### src/rtl/uart_pkg.sv
// Shared types and constants for the UART transmit scheduler.
package uart_pkg;

  typedef enum logic [2:0] {IDLE, START, DATA, PARITY, STOP} state_e;

  localparam logic [1:0] SEL_START  = 2'b00;
  localparam logic [1:0] SEL_DATA   = 2'b01;
  localparam logic [1:0] SEL_PARITY = 2'b10;
  localparam logic [1:0] SEL_STOP   = 2'b11;

  localparam int unsigned DATA_BITS = 8;

  // Output mux code the datapath should see while in a given state.
  function automatic logic [1:0] sel_of(state_e s);
    case (s)
      START:   return SEL_START;
      DATA:    return SEL_DATA;
      PARITY:  return SEL_PARITY;
      default: return SEL_STOP;
    endcase
  endfunction

endpackage

### src/rtl/uart_rr_arbiter.sv
// Combinational round-robin pick: first valid requester after last_grant.
module uart_rr_arbiter #(
  parameter int unsigned N_REQ = 4,
  localparam int unsigned GW = $clog2(N_REQ)
) (
  input  logic [N_REQ-1:0] req_valid,
  input  logic [GW-1:0]    last_grant,
  output logic             any_valid,
  output logic [GW-1:0]    winner
);

  // Walk the requesters starting just after the previous owner.
  always_comb begin
    logic [GW-1:0] idx;
    any_valid = 1'b0;
    winner    = '0;
    idx       = '0;
    for (int unsigned i = 1; i <= N_REQ; i++) begin
      idx = GW'((32'(last_grant) + i) % N_REQ);
      if (!any_valid && req_valid[idx]) begin
        any_valid = 1'b1;
        winner    = idx;
      end
    end
  end

endmodule

### src/rtl/uart_tx_sched.sv
// Round-robin scheduler and bit-timing sequencer for a shared UART TX datapath.
module uart_tx_sched
  import uart_pkg::*;
#(
  parameter int unsigned N_REQ        = 4,
  parameter int unsigned CLKS_PER_BIT = 16,
  parameter bit          PARITY_EN    = 1'b1,
  localparam int unsigned GW = $clog2(N_REQ)
) (
  input  logic               clk,
  input  logic               reset,
  input  logic [N_REQ-1:0]   req_valid,
  input  logic [8*N_REQ-1:0] req_data,
  output logic [N_REQ-1:0]   req_ready,
  output logic [7:0]         tx_data,
  output logic               load,
  output logic               shift,
  output logic               parity_load,
  output logic [1:0]         sel,
  output logic               busy,
  output logic [GW-1:0]      grant_id
);

  localparam int unsigned    CW       = (CLKS_PER_BIT > 1) ? $clog2(CLKS_PER_BIT) : 1;
  localparam logic [CW-1:0]  CNT_LAST = CW'(CLKS_PER_BIT - 1);
  localparam logic [2:0]     BIT_LAST = 3'(DATA_BITS - 1);

  state_e        state_q, state_d;
  logic [CW-1:0] cnt_q, cnt_d;
  logic [2:0]    bit_q, bit_d;
  logic [GW-1:0] last_grant_q;
  logic          any_valid;
  logic [GW-1:0] winner;
  logic          bit_end;
  logic          start_frame;

  uart_rr_arbiter #(
    .N_REQ(N_REQ)
  ) u_arb (
    .req_valid (req_valid),
    .last_grant(last_grant_q),
    .any_valid (any_valid),
    .winner    (winner)
  );

  // Next state, bit-period counter and data-bit index.
  always_comb begin
    bit_end     = (cnt_q == CNT_LAST);
    state_d     = state_q;
    cnt_d       = bit_end ? '0 : cnt_q + 1'b1;
    bit_d       = bit_q;
    start_frame = 1'b0;
    case (state_q)
      IDLE: begin
        cnt_d = '0;
        start_frame = any_valid;
      end
      START: begin
        if (bit_end) begin
          state_d = DATA;
          bit_d   = '0;
        end
      end
      DATA: begin
        if (bit_end) begin
          if (bit_q == BIT_LAST) state_d = PARITY_EN ? PARITY : STOP;
          else                   bit_d   = bit_q + 3'd1;
        end
      end
      PARITY: begin
        if (bit_end) state_d = STOP;
      end
      STOP: begin
        // Back-to-back frames: re-arbitrate on the last stop cycle.
        if (bit_end) begin
          if (any_valid) start_frame = 1'b1;
          else           state_d     = IDLE;
        end
      end
      default: state_d = IDLE;
    endcase
    if (start_frame) begin
      state_d = START;
      cnt_d   = '0;
      bit_d   = '0;
    end
  end

  // State plus outputs registered from next-state values, so pulses land on bit_end cycles.
  always_ff @(posedge clk or negedge reset) begin
    if (!reset) begin
      state_q      <= IDLE;
      cnt_q        <= '0;
      bit_q        <= '0;
      last_grant_q <= GW'(N_REQ - 1);
      tx_data      <= '0;
      grant_id     <= '0;
      req_ready    <= '0;
      load         <= 1'b0;
      shift        <= 1'b0;
      parity_load  <= 1'b0;
      sel          <= SEL_STOP;
      busy         <= 1'b0;
    end else begin
      state_q     <= state_d;
      cnt_q       <= cnt_d;
      bit_q       <= bit_d;
      sel         <= sel_of(state_d);
      busy        <= (state_d != IDLE);
      load        <= start_frame;
      req_ready   <= start_frame ? (N_REQ'(1) << winner) : '0;
      shift       <= (state_d == DATA) && (cnt_d == CNT_LAST) && (bit_d != BIT_LAST);
      parity_load <= PARITY_EN && (state_d == DATA) && (cnt_d == CNT_LAST) &&
                     (bit_d == BIT_LAST);
      if (start_frame) begin
        tx_data      <= req_data[{winner, 3'b000} +: 8];
        grant_id     <= winner;
        last_grant_q <= winner;
      end
    end
  end

endmodule

### config.mk
export PLATFORM = asap7
export DESIGN_NAME = uart_tx_sched
export DESIGN_NICKNAME = d
export VERILOG_FILES = /design/src/rtl/uart_pkg.sv /design/src/rtl/uart_rr_arbiter.sv /design/src/rtl/uart_tx_sched.sv
export SDC_FILE = /design/constraint.sdc
export NUM_CORES = 1
export LEC_CHECK = 0
export ABC_CLOCK_PERIOD_IN_PS = 390
export CORE_MARGIN = 1.5
export CORE_UTILIZATION = 30
export CORNER = TC
export DETAILED_ROUTE_END_ITERATION = 8
export DONT_BUFFER_PORTS = 1
export HOLD_SLACK_MARGIN = 15.0
export PLACE_DENSITY = 0.44
export RECOVER_POWER = 50
export SYNTH_ARGS = -nofsm -noshare
export SYNTH_HDL_FRONTEND = slang
export SYNTH_SLANG_ARGS = --single-unit
### constraint.sdc
# times in ps, capacitances in fF
create_clock -name clk -period 390 [get_ports clk]
set_input_delay 39 -clock clk [delete_from_list [all_inputs] [get_ports clk]]
set_output_delay 39 -clock clk [all_outputs]
set_load 0.5 [all_outputs]
==> out/results.ini, run 1 <==
[critical_path]
crit_chain = INVx3 -> OR3x1 -> AO221x1 -> AND2x4 -> OA211x2 -> BUFx2 -> AOI211x1 -> BUFx2
worst_ep_required_time_ps = 428
critPathMaxFanout = 10
critPathKind = reg -> reg
crit_path_frequent_cell = BUFx2
cp-start-kind = flop
end_kind = flop
worstPathArrival_ps = 389
slowest_stage = DFFASRHQNx1
slowest_delay_ps = 94

[timing]
min_period_ps = 351
finalCritPeriodShare_pct = 90.0
rsz0062_at_grt = no
max_freq_mhz = 2850
max_slew_margin_pct = 52.8
slew_viol_final = 0
final-setup-viol-count = 0
skew_ps = 4.70
hold_viol_final = 0
worst_pin_slew_ps = 151
tns_ps = 0

[layout]
final_cells = 332
n_fill_cell = 488
layout_common_cells = 43 x INVx1, 32 x DFFASRHQNx1, 32 x TIEHIx1, 24 x BUFx2, 20 x AND2x2
final_common_cell = INVx1
nets = 299
area_growth_pct = 15.8
drive_above_1_share_pct = 26.7
n_antenna_cell = 0

[routing]
drt-total-wl_um = 646
drt_iter0_markers = 43
ant_nets = 0
via_per_inst = 6.08
remaining_drc_errors = 0
drtPass1Iterations = 2
vias = 2018
wire_per_inst_um = 1.95

[cts]
cts_root_buffer = BUFx2
tritoncts = built
cts_buffer_depth = 2
clock_latency_ps = 51
cts_buffers = 5
post_cts_resized = 0
path_clk_slew_ps = 34
postCtsSetupBuffers = 0
cts_max_level = 2
cts.sinks = 32

[die]
fp.dieArea_um2 = 162
die_height_um = 12.7
dieWidth_um = 12.7
core_area_um2 = 91.9
io_pins = 58
start_util_pct = 31.0
fp-row-count = 35

[place]
routabilityCongestion = 0.503
placed_cells = 305
dp_hpwl_um = 503
portBuffers = 0

[yosys]
synthArstFlopShare_pct = 100
yosys.area_share.simple_pct = 23.1
synth_fa_ha_area_share_pct = 0
syn_area_per_cell_um2 = 0.133
ys_ff_latch = 32
synth_top_area_share_pct = 42.6
yosys-top-cells-area = DFFASRHQNx1 43%, INVx1 6.6%, AND2x2 6.1%
synth.cell_area_um2 = 28.5
synth_top_area_cell = DFFASRHQNx1
yosysWarnings = 1
synthDistinctLibCells = 31
synth_compound_area_share_pct = 21.3
netlist_instances = 215
synth_comb_area_leader = simple AND/OR/NAND/NOR gates
seq_area_frac_synth_pct = 42.6
synth_xor_area_share_pct = 1.69
synth_ff_type = DFFASRHQNx1

[global_routing]
overflow = 0
grt_max_degree = 33
grtUsageTotal_pct = 4.90
grt_first_pass_wirelength_um = 1030
grt_pass1_vias = 1958

[hold_path]
hp-class = in -> reg

[outcome]
status = finished clean

[power]
ir_drop_uv = 1110
leakagePower_nw = 25.1
power-per-cell-area_mw_per_mm2 = 4330

[flow_run]
maxCapViolations = 0

[Yosys cell counts, drive strengths merged, types with 3 or more instances]
library cell and number:
NAND2 10, AOI21 6, NOR2 5, DFFASRHQN 32
AO21 11, AO32 8, OAI21 5, OR5 3
OR3 11, AOI211 6, BUF 12, AND2 21
OA21 3, INV 45, OA211 9, AND3 10
AND4 6
[registers in the layout, summed over array words and instances (netlist names)]
register,cells
bit_q,3
busy,1
cnt_q,4
grant_id,2
last_grant_q,2
load,1
parity_load,1
req_ready,4
sel,2
shift,1
state_q,3
tx_data,8
[final timing paths]
check                                start              end  depth (start not counted)  slack (ps)
setup / recovery           last_grant_q[0]       tx_data[2]                          8          39
hold / removal                req_data[17]       tx_data[1]                          3          21
setup reg to reg           last_grant_q[0]       tx_data[2]                          8          39
hold reg to reg                grant_id[0]      grant_id[0]                          1          62
max in group asynchronous            reset  last_grant_q[1]                          2         294
min in group asynchronous            reset         cnt_q[2]                          2          25
[per-layer routing]
layer	wire length, um	share of wire, %	up-vias	track usage, %
M1	-	-	781	-
M2	252	39	1099	10.7
M3	293	45	100	9.24
M4	57	8.8	38	2.20
M5	42	6.5	0	1.99
M6	0	0	0	0
M7	0	0	-	0
[area by class of cell]
type                            count  area, um^2  area share [%]
Clock buffer                        7       0.714            2.17
Sequential cell                    32        12.1            36.8
Multi-Input combinational cell    125        13.1            39.8
Clock inverter                      1      0.0729           0.221
Timing Repair Buffer               20        1.47            4.46
Tie cell                           32        1.40            4.24
Inverter                           45        2.03            6.14
Tap cell                           70        2.04            6.19
[worst max-delay path: cells and delay by family, from the launching register on]
kind	cells	cell delay [ps]
compound gates	3	111
buf+inv	3	54
flops	1	94
simple gates	2	78
[logic make-up after synthesis]
logic type,after synthesis
AO/OA/AOI/OAI,51
XOR/XNOR,3
buffers and inverters,57
flip-flops,32
other,1
AND/OR/NAND/NOR,71
[power by group]
| part | internal, W | switching (W) | leakage (nW) |
|---|---|---|---|
| Sequential | 0.0000625 | 0 | 5.25 |
| Clock | 0.0000312 | 0.0000336 | 0.895 |
| Combinational | 0.00000511 | 0.0000104 | 18.9 |
[through the flow]
step	hold slack, ps	total power (W)	area [um^2]	utilization [%]	setup WS (ps)
floorplan	12.3	0.0000760	29.9	-	96.0
global placement	18.4	0.0000765	30.8	33.6	66.8
detailed placement	18.3	0.0000764	30.8	33.6	69.2
CTS	19.7	0.000145	33.0	35.9	38.3
global route	17.0	0.000150	33.0	35.9	26.5
finish	20.9	0.000143	33.0	35.9	38.9
[repair_timing]
item                       CTS  global route
hold buffers                19             0
hold endpoints to repair    40             0
setup endpoints to repair    0             0
Power figures use the tool's default switching activity.
==> run 2, diff against run 1 <==
CORE_UTILIZATION = 46   (was 30)
HOLD_SLACK_MARGIN = unset   (was 15.0)
PLACE_DENSITY = 0.61   (was 0.44)
==> out/results.ini, run 2 (synthesis gave the netlist of run 1 again) <==
[layout]
n_fill_cell = 333
top_regs = tx_data (8), cnt_q (4), req_ready (4)
nets = 283
top_register = tx_data
regArea_um2 = 12.1
final_common_cell = INVx1
n_antenna_cell = 0
multi_input_area_um2 = 13.1
final_area_um2 = 31.4
drive_above_1_share_pct = 22.0
layout_common_cells = 43 x INVx1, 32 x DFFASRHQNx1, 32 x TIEHIx1, 20 x AND2x2, 11 x AO21x1
largest_register_ff_count = 8
area_growth_pct = 10.1

[place]
dp_hpwl_um = 462
portBuffers = 0
pre_cts_slack_ps = 64.7
placed_area_um2 = 30.5
routabilityCongestion = 0.533

[timing]
hold_viol_final = 0
rsz0062_at_grt = no
setup_ws_ps = 62.6
min_period_ps = 327
final-setup-viol-count = 0
skew_ps = 5.37
max_freq_mhz = 3050
tns_ps = 0
whs_ps = 2.91
max_slew_margin_pct = 54.2
worst_pin_slew_ps = 147
slew_viol_final = 0
finalCritPeriodShare_pct = 83.9

[critical_path]
worstPathArrival_ps = 375
cp.buffers_inverters = 1
cp_top_family = compound AO/OA/AOI/OAI gates
worst_ep_required_time_ps = 437
end_kind = flop
cp-start-kind = flop
crit_chain = INVx1 -> AO21x1 -> AO21x1 -> NAND2x1 -> OA211x2 -> OR3x1
slowest_delay_ps = 77
crit_path_frequent_cell = AO21x1
slowest_stage = DFFASRHQNx1
critPathMaxFanout = 12
r2r_cells = 6
r2r_end = tx_data[3]
regToRegStartpoint = last_grant_q[1]
rrSetupSlack_ps = 63
critPathKind = reg -> reg

[die]
fp.dieArea_um2 = 118
fp-row-count = 28
io_pins = 58
dieWidth_um = 10.9
start_util_pct = 48.2
core_area_um2 = 59.2
die_height_um = 10.9

[cts]
clock_latency_ps = 52
cts_max_level = 2
cts_buffer_depth = 2
tritoncts = built
cts_buffers = 5
cts.sinks = 32
postCtsSetupBuffers = 0
cts_root_buffer = BUFx2
post_cts_resized = 0
path_clk_slew_ps = 32
cts_hold_buf = 2

[global_routing]
grt_max_degree = 33
overflow = 0
grt_first_pass_wirelength_um = 926
grt_pass1_vias = 1798
grtUsageTotal_pct = 6.11

[power]
power-per-cell-area_mw_per_mm2 = 4360
finalPower_w = 0.000137
leakagePower_nw = 23.4
ir_drop_uv = 1200

[routing]
via_per_inst = 6.60
vias = 1992
drtPass1Iterations = 2
m2Wirelength_um = 233
remaining_drc_errors = 0
m3WireLength_um = 227
drt-total-wl_um = 584
wl_m4_um = 71
ant_nets = 0
wire_per_inst_um = 1.93
drt_iter0_markers = 70

[outcome]
status = finished clean

[flow_run]
maxCapViolations = 0

[hold_path]
hp-class = in -> async

-- run 2: layout make-up --
type	instances	area share (%)
Inverter	45	6.46
Timing Repair Buffer	4	1.02
Clock inverter	2	0.511
Tie cell	32	4.46
Sequential cell	32	38.7
Tap cell	56	5.20
Clock buffer	6	1.81
Multi-Input combinational cell	125	41.9
-- run 2: power breakdown --
group / internal (W) / switching, W / leakage, nW
sequential: 0.0000625 / 0 / 5.25
clock: 0.0000260 / 0.0000346 / 0.827
combinational: 0.00000408 / 0.00000952 / 17.4
total: 0.0000925 / 0.0000442 / 23.4
-- run 2: how the worst max path moves through the flow --
stage	slack, ps	cells past startpoint	startpoint	to
2_1_floorplan	96	6	cnt_q[0]	sel[1]
3_5_place_dp	65	6	last_grant_q[0]	tx_data[4]
4_1_cts	65	6	last_grant_q[0]	tx_data[4]
5_1_grt	50	6	last_grant_q[1]	tx_data[3]
3_3_place_gp	66	6	last_grant_q[0]	tx_data[4]
6_report	63	6	last_grant_q[1]	tx_data[3]
-- run 2: layer usage --
layer | global-route usage, % | share of wire [%] | up-vias
M7 | 0 | 0 | -
M6 | 0 | 0 | 0
M5 | 3.84 | 8.7 | 0
M4 | 3.36 | 12 | 33
M3 | 9.18 | 39 | 150
M2 | 14.2 | 40 | 1060
M1 | - | - | 749
-- run 2: through the flow --
stage	utilization (%)	instances
after global placement	51.5	292
after CTS	53.0	302
after floorplan	-	246
after global routing	53.0	302
final	53.0	302
after detailed placement	51.5	292
==> run 3, diff against run 2 <==
ABC_CLOCK_PERIOD_IN_PS = 319   (was 390)
clock period = 319 ps   (was 390 ps; I/O delays follow)
==> out/results.ini, run 3 (synthesis gave the netlist of run 1 again) <==
[timing]
skew_ps = 4.86
finalCritPeriodShare_pct = 94.3
min_period_ps = 301
max_slew_margin_pct = 54.6
max_freq_mhz = 3320
slew_viol_final = 0
rsz0062_at_grt = no
final-setup-viol-count = 0
worst_pin_slew_ps = 145
hold_viol_final = 0
setup_ws_ps = 18.2
tns_ps = 0

[die]
start_util_pct = 48.2
io_pins = 58
dieWidth_um = 10.9
die_height_um = 10.9
fp-row-count = 28
core_area_um2 = 59.2
fp.dieArea_um2 = 118

[global_routing]
grt_pass1_vias = 1923
grt_max_degree = 33
grtUsageTotal_pct = 6.32
grt_first_pass_wirelength_um = 950
overflow = 0

[power]
leakagePower_nw = 26.4
power-per-cell-area_mw_per_mm2 = 5150
ir_drop_uv = 1890
finalPower_w = 0.000171

[layout]
area_growth_pct = 16.5
largest_register_ff_count = 8
n_fill_cell = 336
top_register = tx_data
layout_common_cells = 43 x INVx1, 32 x DFFASRHQNx1, 32 x TIEHIx1, 20 x AND2x2, 20 x BUFx2
drive_above_1_share_pct = 29.0
final_common_cell = INVx1
nets = 306
top_regs = tx_data (8), cnt_q (4), req_ready (4)
fin_util_pct = 56.1
n_antenna_cell = 0

[place]
routabilityCongestion = 0.533
pre_cts_slack_ps = 13.8
portBuffers = 0
dp_hpwl_um = 493

[flow_run]
maxCapViolations = 0

[critical_path]
worstPathArrival_ps = 339
critPathKind = reg -> reg
worst_ep_required_time_ps = 357
end_kind = flop
cp-start-kind = flop
critPathMaxFanout = 12

[routing]
drt-total-wl_um = 620
vias = 2096
drt_iter0_markers = 39
remaining_drc_errors = 0
via_per_inst = 6.45
drtPass1Iterations = 4
ant_nets = 0
wire_per_inst_um = 1.91

[cts]
cts_root_buffer = BUFx2
clock_latency_ps = 52
path_clk_slew_ps = 31
cts_max_level = 2
tritoncts = built
cts_buffer_depth = 2
cts.sinks = 32
cts_buffers = 5

[outcome]
status = finished clean

[hold_path]
hp-class = in -> reg

==> run 3: repair_timing <==
item                                    CTS  global route
setup buffers                             0             1
hold endpoints to repair                 38             4
hold buffers                             10             4
gates resized for setup                   0             1
endpoints found under the setup margin    0             5
==> run 3: cell type report <==
cell class	count	area (um^2)	share of cell area (%)
tie cells	32	1.40	4.21
clock buffers	7	0.642	1.93
multi-input cells	125	13.2	39.6
well taps	56	1.63	4.92
clock inverters	1	0.0729	0.219
inverters	45	2.03	6.10
flip-flops and latches	32	12.1	36.5
repair buffers	27	2.16	6.50
==> run 3: stage by stage <==
| step | area (um^2) | hold WS, ps | cells |
|---|---|---|---|
| after global routing | 33.2 | 0.0255 | 325 |
| after global placement | 31.4 | 8.57 | 302 |
| after detailed placement | 31.4 | 9.56 | 302 |
| after CTS | 32.8 | 0.321 | 320 |
| after floorplan | 29.9 | 5.23 | 246 |
| final | 33.2 | 3.65 | 325 |
==> run 3: path summary, 6_finish.rpt <==
path,start,to,slack (ps),cells after the start
worst max-delay path,last_grant_q[1],tx_data[1],18,6
worst min-delay path,req_data[1],tx_data[1],4,2
worst max register to register,last_grant_q[1],tx_data[1],18,6
worst min register to register,grant_id[0],grant_id[0],59,1
max in group asynchronous,reset,sel[0],231,2
min in group asynchronous,reset,cnt_q[2],13,2
==> run 3: report_power, final <==
group          switching, W  internal, W
logic             0.0000125   0.00000740
clock network     0.0000415    0.0000333
registers                 0    0.0000764
total             0.0000540     0.000117
==> run 3: worst max-delay path, cell delays in order (launching register included) <==
cell         delay [ps]
DFFASRHQNx1          75
INVx1                31
AND3x1               44
AOI21x1              27
NAND2x1              48
AO221x1              36
AO32x1               25
==> run 3: metal layers <==
layer	up-vias	track usage (%)	wire length [um]
M1	795	-	-
M4	38	2.93	65
M3	136	10.7	262
M5	0	3.57	46
M6	0	0	0
M2	1127	14.1	246
M7	-	0	0
